--- config.mk ---
export PLATFORM = ihp-sg13g2
export DESIGN_NAME = swap_scheduler
export DESIGN_NICKNAME = d
export VERILOG_FILES = /design/src/rtl/swap_scheduler.sv
export SDC_FILE = /design/constraint.sdc
export NUM_CORES = 1
export LEC_CHECK = 0
export BUFFER_PORTS_ARGS = -buffer_cell sg13g2_buf_2
export CORE_UTILIZATION = 50
export CTS_CLUSTER_SIZE = 5
export DETAILED_ROUTE_END_ITERATION = 10
export MAX_ROUTING_LAYER = Metal4
export PLACE_DENSITY = 0.8
export SYNTH_ARGS = -nofsm -noshare
export SYNTH_HDL_FRONTEND = slang
export SYNTH_SLANG_ARGS = --single-unit
export TNS_END_PERCENT = 50
--- constraint.sdc ---
create_clock -name clk -period 1.6 [get_ports clk]
set_clock_uncertainty 0.2 [all_clocks]
set_input_delay 0.08 -clock clk [delete_from_list [all_inputs] [get_ports clk]]
set_output_delay 0.08 -clock clk [all_outputs]
set_load 0.005 [all_outputs]
--- src/rtl/swap_scheduler.sv ---
// Swap scheduler: round-robin arbitration among four requesters for a shared
// register-file swap datapath. A granted swap runs temp<-RF[a], RF[a]<-RF[b],
// RF[b]<-temp, then pulses ack to the owner. All outputs are Moore-decoded.
module swap_scheduler #(
  parameter int ADDR_W = 3,
  parameter int NREQ   = 4
) (
  input  logic                   clk,
  input  logic                   reset_n,
  input  logic [NREQ-1:0]        req,
  input  logic [NREQ*ADDR_W-1:0] addr_a,
  input  logic [NREQ*ADDR_W-1:0] addr_b,
  output logic [NREQ-1:0]        gnt,
  output logic [NREQ-1:0]        ack,
  output logic                   busy,
  output logic [1:0]             step,
  output logic [ADDR_W-1:0]      rd_addr,
  output logic [ADDR_W-1:0]      wr_addr,
  output logic                   wr_en,
  output logic                   wr_sel,
  output logic                   tmp_we
);

  typedef enum logic [2:0] {
    IDLE,
    LOAD_T,
    MOVE_BA,
    MOVE_TB,
    ACK
  } state_t;

  state_t              state_q, state_d;
  logic [1:0]          ptr_q, ptr_d;
  logic [ADDR_W-1:0]   a_q, a_d;
  logic [ADDR_W-1:0]   b_q, b_d;
  logic [NREQ-1:0]     gnt_q, gnt_d;

  logic                win_found;
  logic [1:0]          win_idx;
  logic [1:0]          scan_idx;
  logic [ADDR_W-1:0]   win_a;
  logic [ADDR_W-1:0]   win_b;

  // Round-robin search: first requesting index at or after ptr_q, wrapping.
  always_comb begin
    win_found = 1'b0;
    win_idx   = '0;
    scan_idx  = '0;
    for (int unsigned i = 0; i < NREQ; i++) begin
      scan_idx = ptr_q + 2'(i);
      if (!win_found && req[scan_idx]) begin
        win_found = 1'b1;
        win_idx   = scan_idx;
      end
    end
    win_a = addr_a[win_idx*ADDR_W +: ADDR_W];
    win_b = addr_b[win_idx*ADDR_W +: ADDR_W];
  end

  // State, pointer, latched addresses and grant register.
  always_ff @(posedge clk) begin
    if (!reset_n) begin
      state_q <= IDLE;
      ptr_q   <= '0;
      a_q     <= '0;
      b_q     <= '0;
      gnt_q   <= '0;
    end else begin
      state_q <= state_d;
      ptr_q   <= ptr_d;
      a_q     <= a_d;
      b_q     <= b_d;
      gnt_q   <= gnt_d;
    end
  end

  // Next-state logic; inputs are only looked at in IDLE, so a dropped req or
  // changed address mid-sequence has no effect on the swap in flight.
  always_comb begin
    state_d = state_q;
    ptr_d   = ptr_q;
    a_d     = a_q;
    b_d     = b_q;
    gnt_d   = gnt_q;
    case (state_q)
      IDLE: begin
        if (win_found) begin
          gnt_d   = NREQ'(1) << win_idx;
          ptr_d   = win_idx + 2'd1;
          a_d     = win_a;
          b_d     = win_b;
          state_d = (win_a == win_b) ? ACK : LOAD_T;
        end
      end
      LOAD_T:  state_d = MOVE_BA;
      MOVE_BA: state_d = MOVE_TB;
      MOVE_TB: state_d = ACK;
      ACK: begin
        state_d = IDLE;
        gnt_d   = '0;
      end
      default: begin
        state_d = IDLE;
        gnt_d   = '0;
      end
    endcase
  end

  // Moore output decode from registered state and latched addresses.
  always_comb begin
    gnt     = gnt_q;
    ack     = '0;
    busy    = (state_q != IDLE);
    step    = 2'd0;
    rd_addr = '0;
    wr_addr = '0;
    wr_en   = 1'b0;
    wr_sel  = 1'b0;
    tmp_we  = 1'b0;
    case (state_q)
      LOAD_T: begin
        rd_addr = a_q;
        tmp_we  = 1'b1;
        step    = 2'd1;
      end
      MOVE_BA: begin
        rd_addr = b_q;
        wr_addr = a_q;
        wr_en   = 1'b1;
        step    = 2'd2;
      end
      MOVE_TB: begin
        wr_addr = b_q;
        wr_sel  = 1'b1;
        wr_en   = 1'b1;
        step    = 2'd3;
      end
      ACK: ack = gnt_q;
      default: ;
    endcase
  end

endmodule

=== Yosys cells after proc, flatten, opt, wreduce, memory -nomap -nowiden ===
Index checks and enable logic that the tools add are counted.

* Register bits after elaboration: 15
* Input port bits: 30
* Output and inout port bits: 20

* Add/subtract/negate cells: 4
* $mul: 1
* Magnitude comparators: 4
* Equal/unequal tests: 6
* Shift operators: 3
* Multiplexer cells: 28
* Bitwise operators: 1
* Reduce and logical (&&, ||, !) cells: 12

{| class="wikitable"
|+ Operator list
! operator !! count
|-
| variable part select 12 x 5 -> 3 bit || 2
|-
| < comparator 2 x 3 -> 1 bit (second input constant) || 4
|-
| one-hot mux 3 bit (2 select lines) || 2
|-
| one-hot mux 3 bit (4 select lines) || 1
|-
| two-way mux 1 bit || 11
|-
| binary-select mux 1 bit (select 2 bit) || 4
|-
| two-way mux 2 bit || 4
|-
| two-way mux 4 bit || 2
|-
| one-hot mux 4 bit (2 select lines) || 1
|-
| equality test 3 x 2 -> 1 bit (second input constant) || 2
|-
| two-way mux 3 bit || 2
|-
| one-hot mux 2 bit (3 select lines) || 1
|-
| adder 2 x 1 -> 2 bit (second input constant) || 2
|-
| adder 2 bit (second input constant) || 2
|-
| multiplier 2 x 2 -> 4 bit (second input constant) || 1
|-
| AND reduction 2 bit || 2
|-
| left shift 1 x 2 -> 4 bit (first input constant) || 1
|-
| equality test 3 x 1 -> 1 bit (second input constant) || 1
|-
| equality test 3 bit || 1
|-
| equality test 3 bit (second input constant) || 1
|-
| logical AND 1 bit || 3
|-
| logical NOT 1 bit || 3
|-
| logical NOT 3 bit || 1
|-
| nonzero test 3 bit || 1
|-
| other kinds (4) || 4
|}

=== Longest topological paths before layout ===
Gate-level depths: netlist of the first run.

* Depth after elaboration: 18
* Depth in mapped cells: 9
* Mapped depth without buffers: 7

=== Worst setup path after synthesis of the first run ===
No wires, ideal clock.

* Path type: register to register
* Start point: register ptr_q[0]
* End point: register state_q[0]
* Arrival time: 1.170 ns
* Setup slack: 0.105 ns
* Stages on the path, launching flop included: 10
* Path buffers: 2
* Period minus slack after synthesis: 1.495 ns
* Cell sequence: dfrbpq_1 -> nand2b_1 -> and2_1 -> a22oi_1 -> buf_4 -> buf_16 -> mux4_1 -> xor2_1 -> nor4_1 -> nor4_2

* Cells in the longest elaborated chain, start to end: 18

{| class="wikitable"
|+ RTL lines
! what !! RTL line !! RTL
|-
| from (decl) || 33 || <nowiki>logic [1:0] ptr_q, ptr_d;</nowiki>
|-
| from (signal assigned) || 70 || <nowiki>ptr_q <= ptr_d;</nowiki>
|-
| branches (longest 18 deep; another with multiplier 2 x 2 -> 4 bit) || n/a ||
|-
| to (signal assigned) || 69 || <nowiki>state_q <= state_d;</nowiki>
|-
| to (decl) || 32 || <nowiki>state_t state_q, state_d;</nowiki>
|}

Several ways; the timed one is not identified. The select of a mux whose other input is x is not followed.
A chain may end at the register's enable or synchronous reset.

=== Final worst setup path of the first run ===
* Start point: register ptr_q[0]
* End point: register state_q[2]

The elaborated chain is that of the path after synthesis.

==> flow_metrics.env, run 1 <==
export IMPL_run_status="finished with violations"
export IMPL_violations="setup timing"
export IMPL_wire_length_of_the_first_global_routing_pass_um=7135
export IMPL_finalHoldViolations=0
export IMPL_tap_cells=0
export IMPL_seq_area_frac_synth=0.3639
export IMPL_core_area_um2=3803
export IMPL_power_frac_seq=0.405
export IMPL_worstSkewPairLatency_ns=0.18
export IMPL_boundaryPins=50
export IMPL_max_cap_violations=0
export IMPL_ctsLongestPathBuffers=2
export IMPL_synthesis_instances=120
export IMPL_std_cell_rows=16
export IMPL_worst_endpoint_arrival_ns=1.47
export IMPL_fin_util=0.7009
export IMPL_worst_setup_path_type="reg2reg"
export IMPL_via_per_inst=5.313
export IMPL_syn_area_um2=2019
export IMPL_fin_ws_ns=-0.005784
export IMPL_first_pass_iters=4
export IMPL_clock_tree_htree_level_count=2
export IMPL_fin_nets=229
export IMPL_share_clk_of_total_power=0.080
export IMPL_power_switching_uw=581.4
export IMPL_syn_area_per_cell_um2=16.83
export IMPL_num_antenna_cells=0
export IMPL_metal4WireLength_um=139
export IMPL_floorplan_initialDensity=0.5310
export IMPL_fp_dieArea_um2=9712
export IMPL_wire_per_inst_um=23.38
export IMPL_number_of_global_route_vias_before_repair=1096
export IMPL_vias=1052
export IMPL_end_kind="flip-flop"
export IMPL_path_clk_slew_ns=0.05
export IMPL_maximum_fanout_count_along_the_critical_path=7
export IMPL_fin_tns_setup_ns=-0.005784
export IMPL_overflow=0
export IMPL_detail_route_iter0_violations=74
export IMPL_p_int_uw=1319
export IMPL_static_leakage_power_uw=0.08765
export IMPL_power_density_nw_per_um2=713.2
export IMPL_grt_util_all_layers=0.09758
export IMPL_most_common_layout_cells="54 x buf_2, 15 x dfrbpq_1, 15 x tiehi, 14 x and2_1, 14 x buf_1"
export IMPL_rsz0062_at_grt="yes"
export IMPL_min_path_type="in2reg"
export IMPL_postRouteAntennaNets=0
export IMPL_layoutNonFillerInstCount=198
export IMPL_post_synth_num_cell_types=28
export IMPL_setup_violations=1
export IMPL_power_frac_comb=0.515
export IMPL_cts_buffers_inserted=5
export IMPL_post_route_fraction_of_the_period_consumed_by_the_critical_path=1.004
export IMPL_cts_sink_count=15
export IMPL_grt_antenna_before_repair=0
export IMPL_minimum_clock_period_ns=1.606
export IMPL_metal3WireLength_um=2042
export IMPL_critPathLaunchType="flip-flop"
export IMPL_numPlacedInstances=186
export IMPL_tritoncts="built"
export IMPL_tightestPinTransition_ns=0.2686
export IMPL_whs_ns=0.09683
export IMPL_ys_warnings_count=1
export IMPL_cts_root_buf="buf_2"
export IMPL_largest_net_degree_at_the_start_of_global_routing=9
export IMPL_postRouteWirelength_um=4629
export IMPL_metal2_length_um=2447
export IMPL_io_buffers=49
export IMPL_final_layout_size_suffix_gt1_frac=0.3283
export IMPL_worst_slew_margin_rel=0.8929
export IMPL_required_ns=1.47
export IMPL_drc=0
export IMPL_fanout_violations=0
export IMPL_switching_share=0.3059
export IMPL_postSynthRegisterBits=15
export IMPL_vdd_ir_drop_worst_uv=4714
export IMPL_max_freq_mhz=622.7
export IMPL_max_slew_violation_total_from_the_final_report=0
export IMPL_area_growth_synth_to_final_pct=31.99
export IMPL_die_height_um=98.55
export IMPL_dp_final_hpwl_um=3867
export IMPL_fin_total_pwr_uw=1901
export IMPL_place_congestion=0.8217
export IMPL_postSynth_topFlopCell="dfrbpq_1"
export IMPL_chipWidth_um=98.55
export IMPL_mostFrequentLayoutCell="buf_2"
[metal layers]
metal   part of all wire  GRT usage
Metal2              0.53     0.1722
Metal3              0.44     0.1101
Metal4             0.030   0.006186
Metal5                 0          -
[layout make-up]
type	count	area, um2
Clock buffer	5	45.36
Clock inverter	1	5.443
Fill cell	193	1138
Inverter	6	34.47
Multi-Input combinational cell	90	1127
Sequential cell	15	734.8
Tie cell	15	108.9
Timing Repair Buffer	66	609.6
[synth_stat cells (2+ instances only)]
cell | count | area [um2]
a21oi_1 | 9 | 81.65
a22oi_1 | 6 | 65.09
and2_1 | 14 | 127.0
buf_1 | 2 | 14.52
buf_4 | 3 | 43.55
dfrbpq_1 | 15 | 734.8
inv_1 | 5 | 27.22
mux2_1 | 5 | 90.72
mux4_1 | 6 | 228.6
nand2_1 | 6 | 43.55
nand2b_1 | 10 | 90.72
nand3b_1 | 2 | 25.40
nor2_1 | 6 | 43.55
nor2b_1 | 8 | 72.58
nor4_1 | 2 | 21.77
nor4_2 | 2 | 43.55
o21ai_1 | 5 | 45.36
xor2_1 | 4 | 58.06
[flip-flops by register name (all words and copies together), names as in the netlist]
signal / count
gnt: 4
state_q: 3
b_q: 3
ptr_q: 2
a_q: 3
[cell families (layout without fill, tap and decap cells)]
kind of cell / count (synthesis) / count (layout) / share of synthesized area
AOI/OAI and AO/OA: 22 / 22 / 0.1086
other: 1 / 15 / 0.003594
buffers and inverters: 14 / 78 / 0.08447
and+or+nand+nor: 52 / 52 / 0.2426
DFF: 15 / 15 / 0.3639
xor gates and xnor gates: 4 / 4 / 0.02875
muxes: 12 / 12 / 0.1680
[final timing paths]
kind / start / to / slack (ns) / cells after the start
worst max register to register: ptr_q[0] / state_q[2] / -0.006 / 8
worst min-delay path: req[3] / state_q[0] / 0.1 / 4
worst max-delay path: ptr_q[0] / state_q[2] / -0.006 / 8
worst min register to register: gnt[0] / gnt[0] / 0.12 / 2
[power by group through the flow]
stage	logic, uW	registers (uW)	clock network (uW)
2_1_floorplan	743	758	0
3_3_place_gp	911	775	0
3_5_place_dp	936	780	0
4_1_cts	942	772	154
5_1_grt	1070	785	170
6_report	978	771	152
[critical path, cell delays in order, from the launching register on]
cell and delay [ns]:
dfrbpq_1 0.18, nand2b_2 0.12, and2_1 0.08, a22oi_1 0.12, buf_8 0.13, mux4_1 0.25
xor2_1 0.15, nor4_2 0.17, a21o_1 0.10
[through the flow]
stage | area [um2] | setup slack, ns
final | 2665 | -0.005784
after global routing | 2665 | -0.08035
after CTS | 2609 | 0.003709
after detailed placement | 2542 | 0.02655
after global placement | 2542 | 0.08869
after floorplan | 2121 | 0.1055
[what timing repair did]
action                     CTS  global route
hold endpoints to repair     8             0
resized for setup            0             3
setup buffers                0             5
hold buffers                 1             0
setup endpoints to repair    0             2
Power figures use the tool's default switching activity.
==> inputs of run 2 (changes only) <==
MAX_ROUTING_LAYER = default   (was Metal4)
SETUP_SLACK_MARGIN = 0.02   (was default)
==> flow_metrics.env, run 2 (synthesized netlist as in run 1, its figures left out) <==
export IMPL_run_status="finished with violations"
export IMPL_violations="setup timing"
export IMPL_end_kind="flip-flop"
export IMPL_chipWidth_um=98.55
export IMPL_ctsLongestPathBuffers=2
export IMPL_regToRegEndpoint="state_q[2]"
export IMPL_std_cell_rows=16
export IMPL_detail_route_iter0_violations=72
export IMPL_clock_tree_htree_level_count=2
export IMPL_setup_violations=1
export IMPL_post_route_fraction_of_the_period_consumed_by_the_critical_path=1.010
export IMPL_min_path_type="in2reg"
export IMPL_worst_slew_margin_rel=0.8977
export IMPL_number_of_global_route_vias_before_repair=1094
export IMPL_num_antenna_cells=0
export IMPL_fp_dieArea_um2=9712
export IMPL_max_cap_violations=0
export IMPL_core_area_um2=3803
export IMPL_via_per_inst=5.231
export IMPL_path_clk_slew_ns=0.05
export IMPL_tap_cells=0
export IMPL_max_freq_mhz=618.9
export IMPL_post_place_ws_ns=0.02655
export IMPL_metal3WireLength_um=2068
export IMPL_hold_path_end="state_q[0]"
export IMPL_minimum_clock_period_ns=1.616
export IMPL_final_area_um2=2674
export IMPL_dp_final_hpwl_um=3867
export IMPL_fin_ws_ns=-0.01579
export IMPL_drc=0
export IMPL_worst_setup_path_type="reg2reg"
export IMPL_worst_endpoint_arrival_ns=1.49
export IMPL_overflow=0
export IMPL_metal2_length_um=2449
export IMPL_max_slew_violation_total_from_the_final_report=0
export IMPL_fin_nets=230
export IMPL_grt_util_all_layers=0.07100
export IMPL_mostFrequentLayoutCell="buf_2"
export IMPL_fin_tns_setup_ns=-0.01579
export IMPL_power_density_nw_per_um2=715.5
export IMPL_postRouteWirelength_um=4641
export IMPL_largest_register_ffs=4
export IMPL_crit_reg2reg_launch="ptr_q[0]"
export IMPL_boundaryPins=50
export IMPL_maximum_fanout_count_along_the_critical_path=7
export IMPL_area_growth_synth_to_final_pct=32.44
export IMPL_rsz0062_at_grt="yes"
export IMPL_cts_sink_count=15
export IMPL_postRouteAntennaNets=0
export IMPL_final_layout_size_suffix_gt1_frac=0.3317
export IMPL_cts_root_buf="buf_2"
export IMPL_static_leakage_power_uw=0.08783
export IMPL_finalHoldViolations=0
export IMPL_cts_buffers_inserted=5
export IMPL_filler_cell_count=188
export IMPL_tritoncts="built"
export IMPL_whs_path_depth=4
export IMPL_vias=1041
export IMPL_tightestPinTransition_ns=0.2566
export IMPL_most_common_layout_cells="54 x buf_2, 15 x tiehi, 15 x buf_1, 14 x and2_1, 14 x dfrbpq_1"
export IMPL_metal4WireLength_um=123
export IMPL_worstRegToRegCells=8
export IMPL_numPlacedInstances=186
export IMPL_worstHoldStart="req[3]"
export IMPL_layoutNonFillerInstCount=199
export IMPL_detailed_place_area_um2=2542
export IMPL_floorplan_initialDensity=0.5310
export IMPL_first_pass_iters=4
export IMPL_required_ns=1.47
export IMPL_vdd_ir_drop_worst_uv=4651
export IMPL_fanout_violations=0
export IMPL_fin_util=0.7032
export IMPL_grt_antenna_before_repair=0
export IMPL_die_height_um=98.55
export IMPL_critPathLaunchType="flip-flop"
export IMPL_largest_net_degree_at_the_start_of_global_routing=9
export IMPL_worstSkewPairLatency_ns=0.18
export IMPL_worst_r2r_setup_slack_ns=-0.02
export IMPL_io_buffers=49
export IMPL_wire_per_inst_um=23.32
export IMPL_place_congestion=0.6488
export IMPL_wire_length_of_the_first_global_routing_pass_um=7185
run 2: changes by cell type in the layout (fill, tap and decap cells not counted), sizes merged:
cell	delta
buf	+1
run 2: worst max path at each step:
stage,slack (ns),startpoint,to
2_1_floorplan,0.11,ptr_q[0],state_q[0]
3_3_place_gp,0.09,ptr_q[1],state_q[2]
3_5_place_dp,0.03,ptr_q[0],state_q[0]
4_1_cts,0.02,ptr_q[0],state_q[2]
5_1_grt,-0.07,ptr_q[0],state_q[2]
6_report,-0.02,ptr_q[0],state_q[2]
run 2: area by class of cell:
cell class / instances / area, um2 / share of cell area
clock buffer: 5 / 45.36 / 0.01696
sequential: 15 / 736.6 / 0.2754
clock inverter: 1 / 5.443 / 0.002035
tie: 15 / 108.9 / 0.04071
inverter: 6 / 34.47 / 0.01289
multi-input combinational: 90 / 1127 / 0.4213
timing repair buffer: 67 / 616.9 / 0.2307
run 2: layer usage:
metal	global-route usage	vias up	share of wire
Metal5	0	-	0
Metal2	0.1804	448	0.53
Metal4	0	0	0.027
Metal3	0.1121	20	0.45
Metal1	-	573	-
run 2: through the flow:
step / hold WS, ns / power [uW]
2_1_floorplan: 0.02507 / 1502
3_3_place_gp: 0.07954 / 1686
3_5_place_dp: 0.08312 / 1716
4_1_cts: 0.08742 / 1879
5_1_grt: 0.09293 / 2031
6_report: 0.09176 / 1914
run 2: repair_timing:
action | 4_1_cts | 5_1_grt
setup endpoints to repair | 1 | 2
setup buffers | 0 | 6
cloned | 0 | 0
pin swaps | 0 | 5
gates resized for setup | 1 | 3
endpoints found under the hold margin | 8 | 0
hold buffers | 1 | 0
run 2: worst max-delay path, stage by stage (launching register included):
cell      delay (ns)
dfrbpq_1        0.18
nand2b_2        0.12
and2_1          0.08
a22oi_1         0.12
buf_8           0.12
mux4_1          0.25
xor2_1          0.15
nor4_2          0.18
a21o_1          0.10
run 2: power by group:
| part | total [uW] | switching, uW | internal [uW] |
|---|---|---|---|
| sequential | 773 | 68.6 | 704 |
| clock | 153 | 88.8 | 63.6 |
| combinational | 989 | 432 | 556 |
==> inputs of run 3 (changes only) <==
ABC_AREA = 1   (was default)
CORE_UTILIZATION = 54   (was 50)
==> flow_metrics.env, run 3 <==
export IMPL_setup_violations=11
export IMPL_vdd_ir_drop_worst_uv=34930
export IMPL_vias=1811
export IMPL_ys_warnings_count=1
export IMPL_finalHoldViolations=0
export IMPL_syn_area_per_cell_um2=10.88
export IMPL_switching_share=0.4222
export IMPL_worst_endpoint_arrival_ns=1.74
export IMPL_overflow=0
export IMPL_syn_area_um2=2785
export IMPL_cts_buffers_inserted=5
export IMPL_grt_antenna_before_repair=0
export IMPL_std_cell_rows=18
export IMPL_filler_cell_count=251
export IMPL_max_cap_violations=0
export IMPL_cts_root_buf="buf_4"
export IMPL_clock_tree_htree_level_count=2
export IMPL_fin_nets=400
export IMPL_min_path_type="in2reg"
export IMPL_layoutNonFillerInstCount=371
export IMPL_first_pass_iters=4
export IMPL_critPathLaunchType="flip-flop"
export IMPL_tightestPinTransition_ns=0.3045
export IMPL_place_congestion=0.5398
export IMPL_wire_length_of_the_first_global_routing_pass_um=10530
export IMPL_power_switching_uw=1358
export IMPL_required_ns=1.46
export IMPL_synthesis_instances=256
export IMPL_tritoncts="built"
export IMPL_power_frac_seq=0.237
export IMPL_maximum_fanout_count_along_the_critical_path=7
export IMPL_most_common_layout_cells="61 x nand2_1, 61 x buf_2, 35 x inv_1, 34 x buf_1, 25 x nand2_2"
export IMPL_io_buffers=49
export IMPL_seq_area_frac_synth=0.2638
export IMPL_tap_cells=0
export IMPL_final_area_um2=3896
export IMPL_chipWidth_um=106.8
export IMPL_rsz0062_at_grt="yes"
export IMPL_postRouteWirelength_um=6400
export IMPL_boundaryPins=50
export IMPL_postRouteAntennaNets=0
export IMPL_topRoutingLayerUsed="Metal4"
export IMPL_post_route_fraction_of_the_period_consumed_by_the_critical_path=1.171
export IMPL_core_area_um2=4866
export IMPL_power_density_nw_per_um2=826.0
export IMPL_max_slew_violation_total_from_the_final_report=0
export IMPL_dp_final_hpwl_um=5173
export IMPL_detail_route_iter0_violations=66
export IMPL_yosys_area_top_type="dfrbpq_1"
export IMPL_violations="setup timing"
export IMPL_numPlacedInstances=349
export IMPL_largest_net_degree_at_the_start_of_global_routing=9
export IMPL_area_growth_synth_to_final_pct=39.87
export IMPL_p_int_uw=1859
export IMPL_fin_ws_ns=-0.2735
export IMPL_metal3WireLength_um=2407
export IMPL_worstSkewPairLatency_ns=0.18
export IMPL_floorplan_initialDensity=0.5723
export IMPL_max_freq_mhz=533.8
export IMPL_worst_slew_margin_rel=0.8786
export IMPL_run_status="finished with violations"
export IMPL_drc=0
export IMPL_metal2_length_um=3800
export IMPL_postSynth_topFlopCell="dfrbpq_1"
export IMPL_worst_setup_path_type="reg2reg"
export IMPL_post_place_ws_ns=-0.2562
export IMPL_static_leakage_power_uw=0.08293
export IMPL_postSynthRegisterBits=15
export IMPL_end_kind="flip-flop"
export IMPL_fp_dieArea_um2=11410
export IMPL_fin_total_pwr_uw=3218
export IMPL_most_repeated_cell_in_the_gate_level_netlist_after_synthesis="nand2_1"
export IMPL_final_layout_size_suffix_gt1_frac=0.3504
export IMPL_die_height_um=106.8
export IMPL_path_clk_slew_ns=0.04
export IMPL_minimum_clock_period_ns=1.873
export IMPL_num_antenna_cells=0
export IMPL_fin_util=0.8005
export IMPL_number_of_global_route_vias_before_repair=1831
export IMPL_largest_register_ffs=4
export IMPL_ctsLongestPathBuffers=2
export IMPL_post_synth_num_cell_types=23
export IMPL_power_frac_comb=0.694
export IMPL_synth_top_cells_by_area="dfrbpq_1 26%, nand2_1 20%, nand3_1 7.2%"
export IMPL_via_per_inst=4.881
export IMPL_grt_util_all_layers=0.08042
export IMPL_detailed_place_area_um2=3509
export IMPL_share_clk_of_total_power=0.069
export IMPL_metal4WireLength_um=191
export IMPL_cts_sink_count=15
export IMPL_synth_top_cells_by_count="77 x nand2_1, 34 x inv_1, 23 x nor2_1"
export IMPL_fanout_violations=0
export IMPL_yosys_top_cell_area_share=0.2638
export IMPL_wire_per_inst_um=17.25
==> run 3: power groups by stage <==
stage               clock network (uW)  logic [uW]  registers (uW)
floorplan                            0        1330             758
global placement                     0        1800             764
detailed placement                   0        1840             767
CTS                                226        1970             763
global route                       241        2490             775
finish                             221        2230             763
==> run 3: worst paths after layout <==
path	to	slack [ns]	cells past startpoint	start
max reg2reg	state_q[2]	-0.27	15	ptr_q[0]
max	state_q[2]	-0.27	15	ptr_q[0]
min	b_q[0]	0.06	6	addr_b[9]
min reg2reg	gnt[3]	0.12	2	gnt[3]
==> run 3: worst max-delay path, stage by stage, from the launching register on <==
cell,delay (ns)
dfrbpq_2,0.24
buf_2,0.10
xor2_1,0.14
nor2_2,0.05
nor2_2,0.09
nand3_1,0.11
nand3_1,0.08
buf_4,0.12
buf_2,0.08
nand3_1,0.10
nand2_2,0.06
nor2_2,0.05
xor2_1,0.10
nor2_2,0.06
nand3_1,0.08
a21oi_1,0.08
==> run 3: logic make-up (layout without fill, tap and decap cells) <==
kind of cell           after synthesis  count (layout)  share of synthesized area
AND/OR/NAND/NOR                    160             160                     0.4743
buffers and inverters               44             145                     0.1303
flip-flops                          15              15                     0.2638
other                                1              15                   0.002606
AO/OA/AOI/OAI                       31              31                     0.1029
XOR/XNOR                             5               5                    0.02606
==> run 3: what timing repair did <==
item | in CTS | in global routing
hold endpoints to repair | 8 | 0
setup endpoints to repair | 10 | 13
hold buffers | 1 | 0
pin swaps | 15 | 13
resized for setup | 17 | 25
setup buffers | 9 | 8
==> run 3: stage by stage <==
stage / hold WS (ns) / TNS [ns]
2_1_floorplan: 0.04757 / -0.09943
3_3_place_gp: 0.09838 / -0.5395
3_5_place_dp: 0.09782 / -0.9274
4_1_cts: 0.07995 / -1.109
5_1_grt: 0.07258 / -2.767
6_report: 0.06495 / -1.171
==> run 3: cell type report <==
type,count,area (um2),area share
clock buffer,7,87.09,0.02236
clock inverter,1,5.443,0.001397
inverter,35,196.0,0.05030
multi-input combinational,196,1805,0.4634
sequential,15,738.5,0.1896
tie,15,108.9,0.02795
timing repair buffer,102,954.4,0.2450
==> run 3: layer usage <==
layer	vias up	global-route usage
Metal5	-	0
Metal4	0	0.001713
Metal3	36	0.1069
Metal2	750	0.2287
Metal1	1025	-
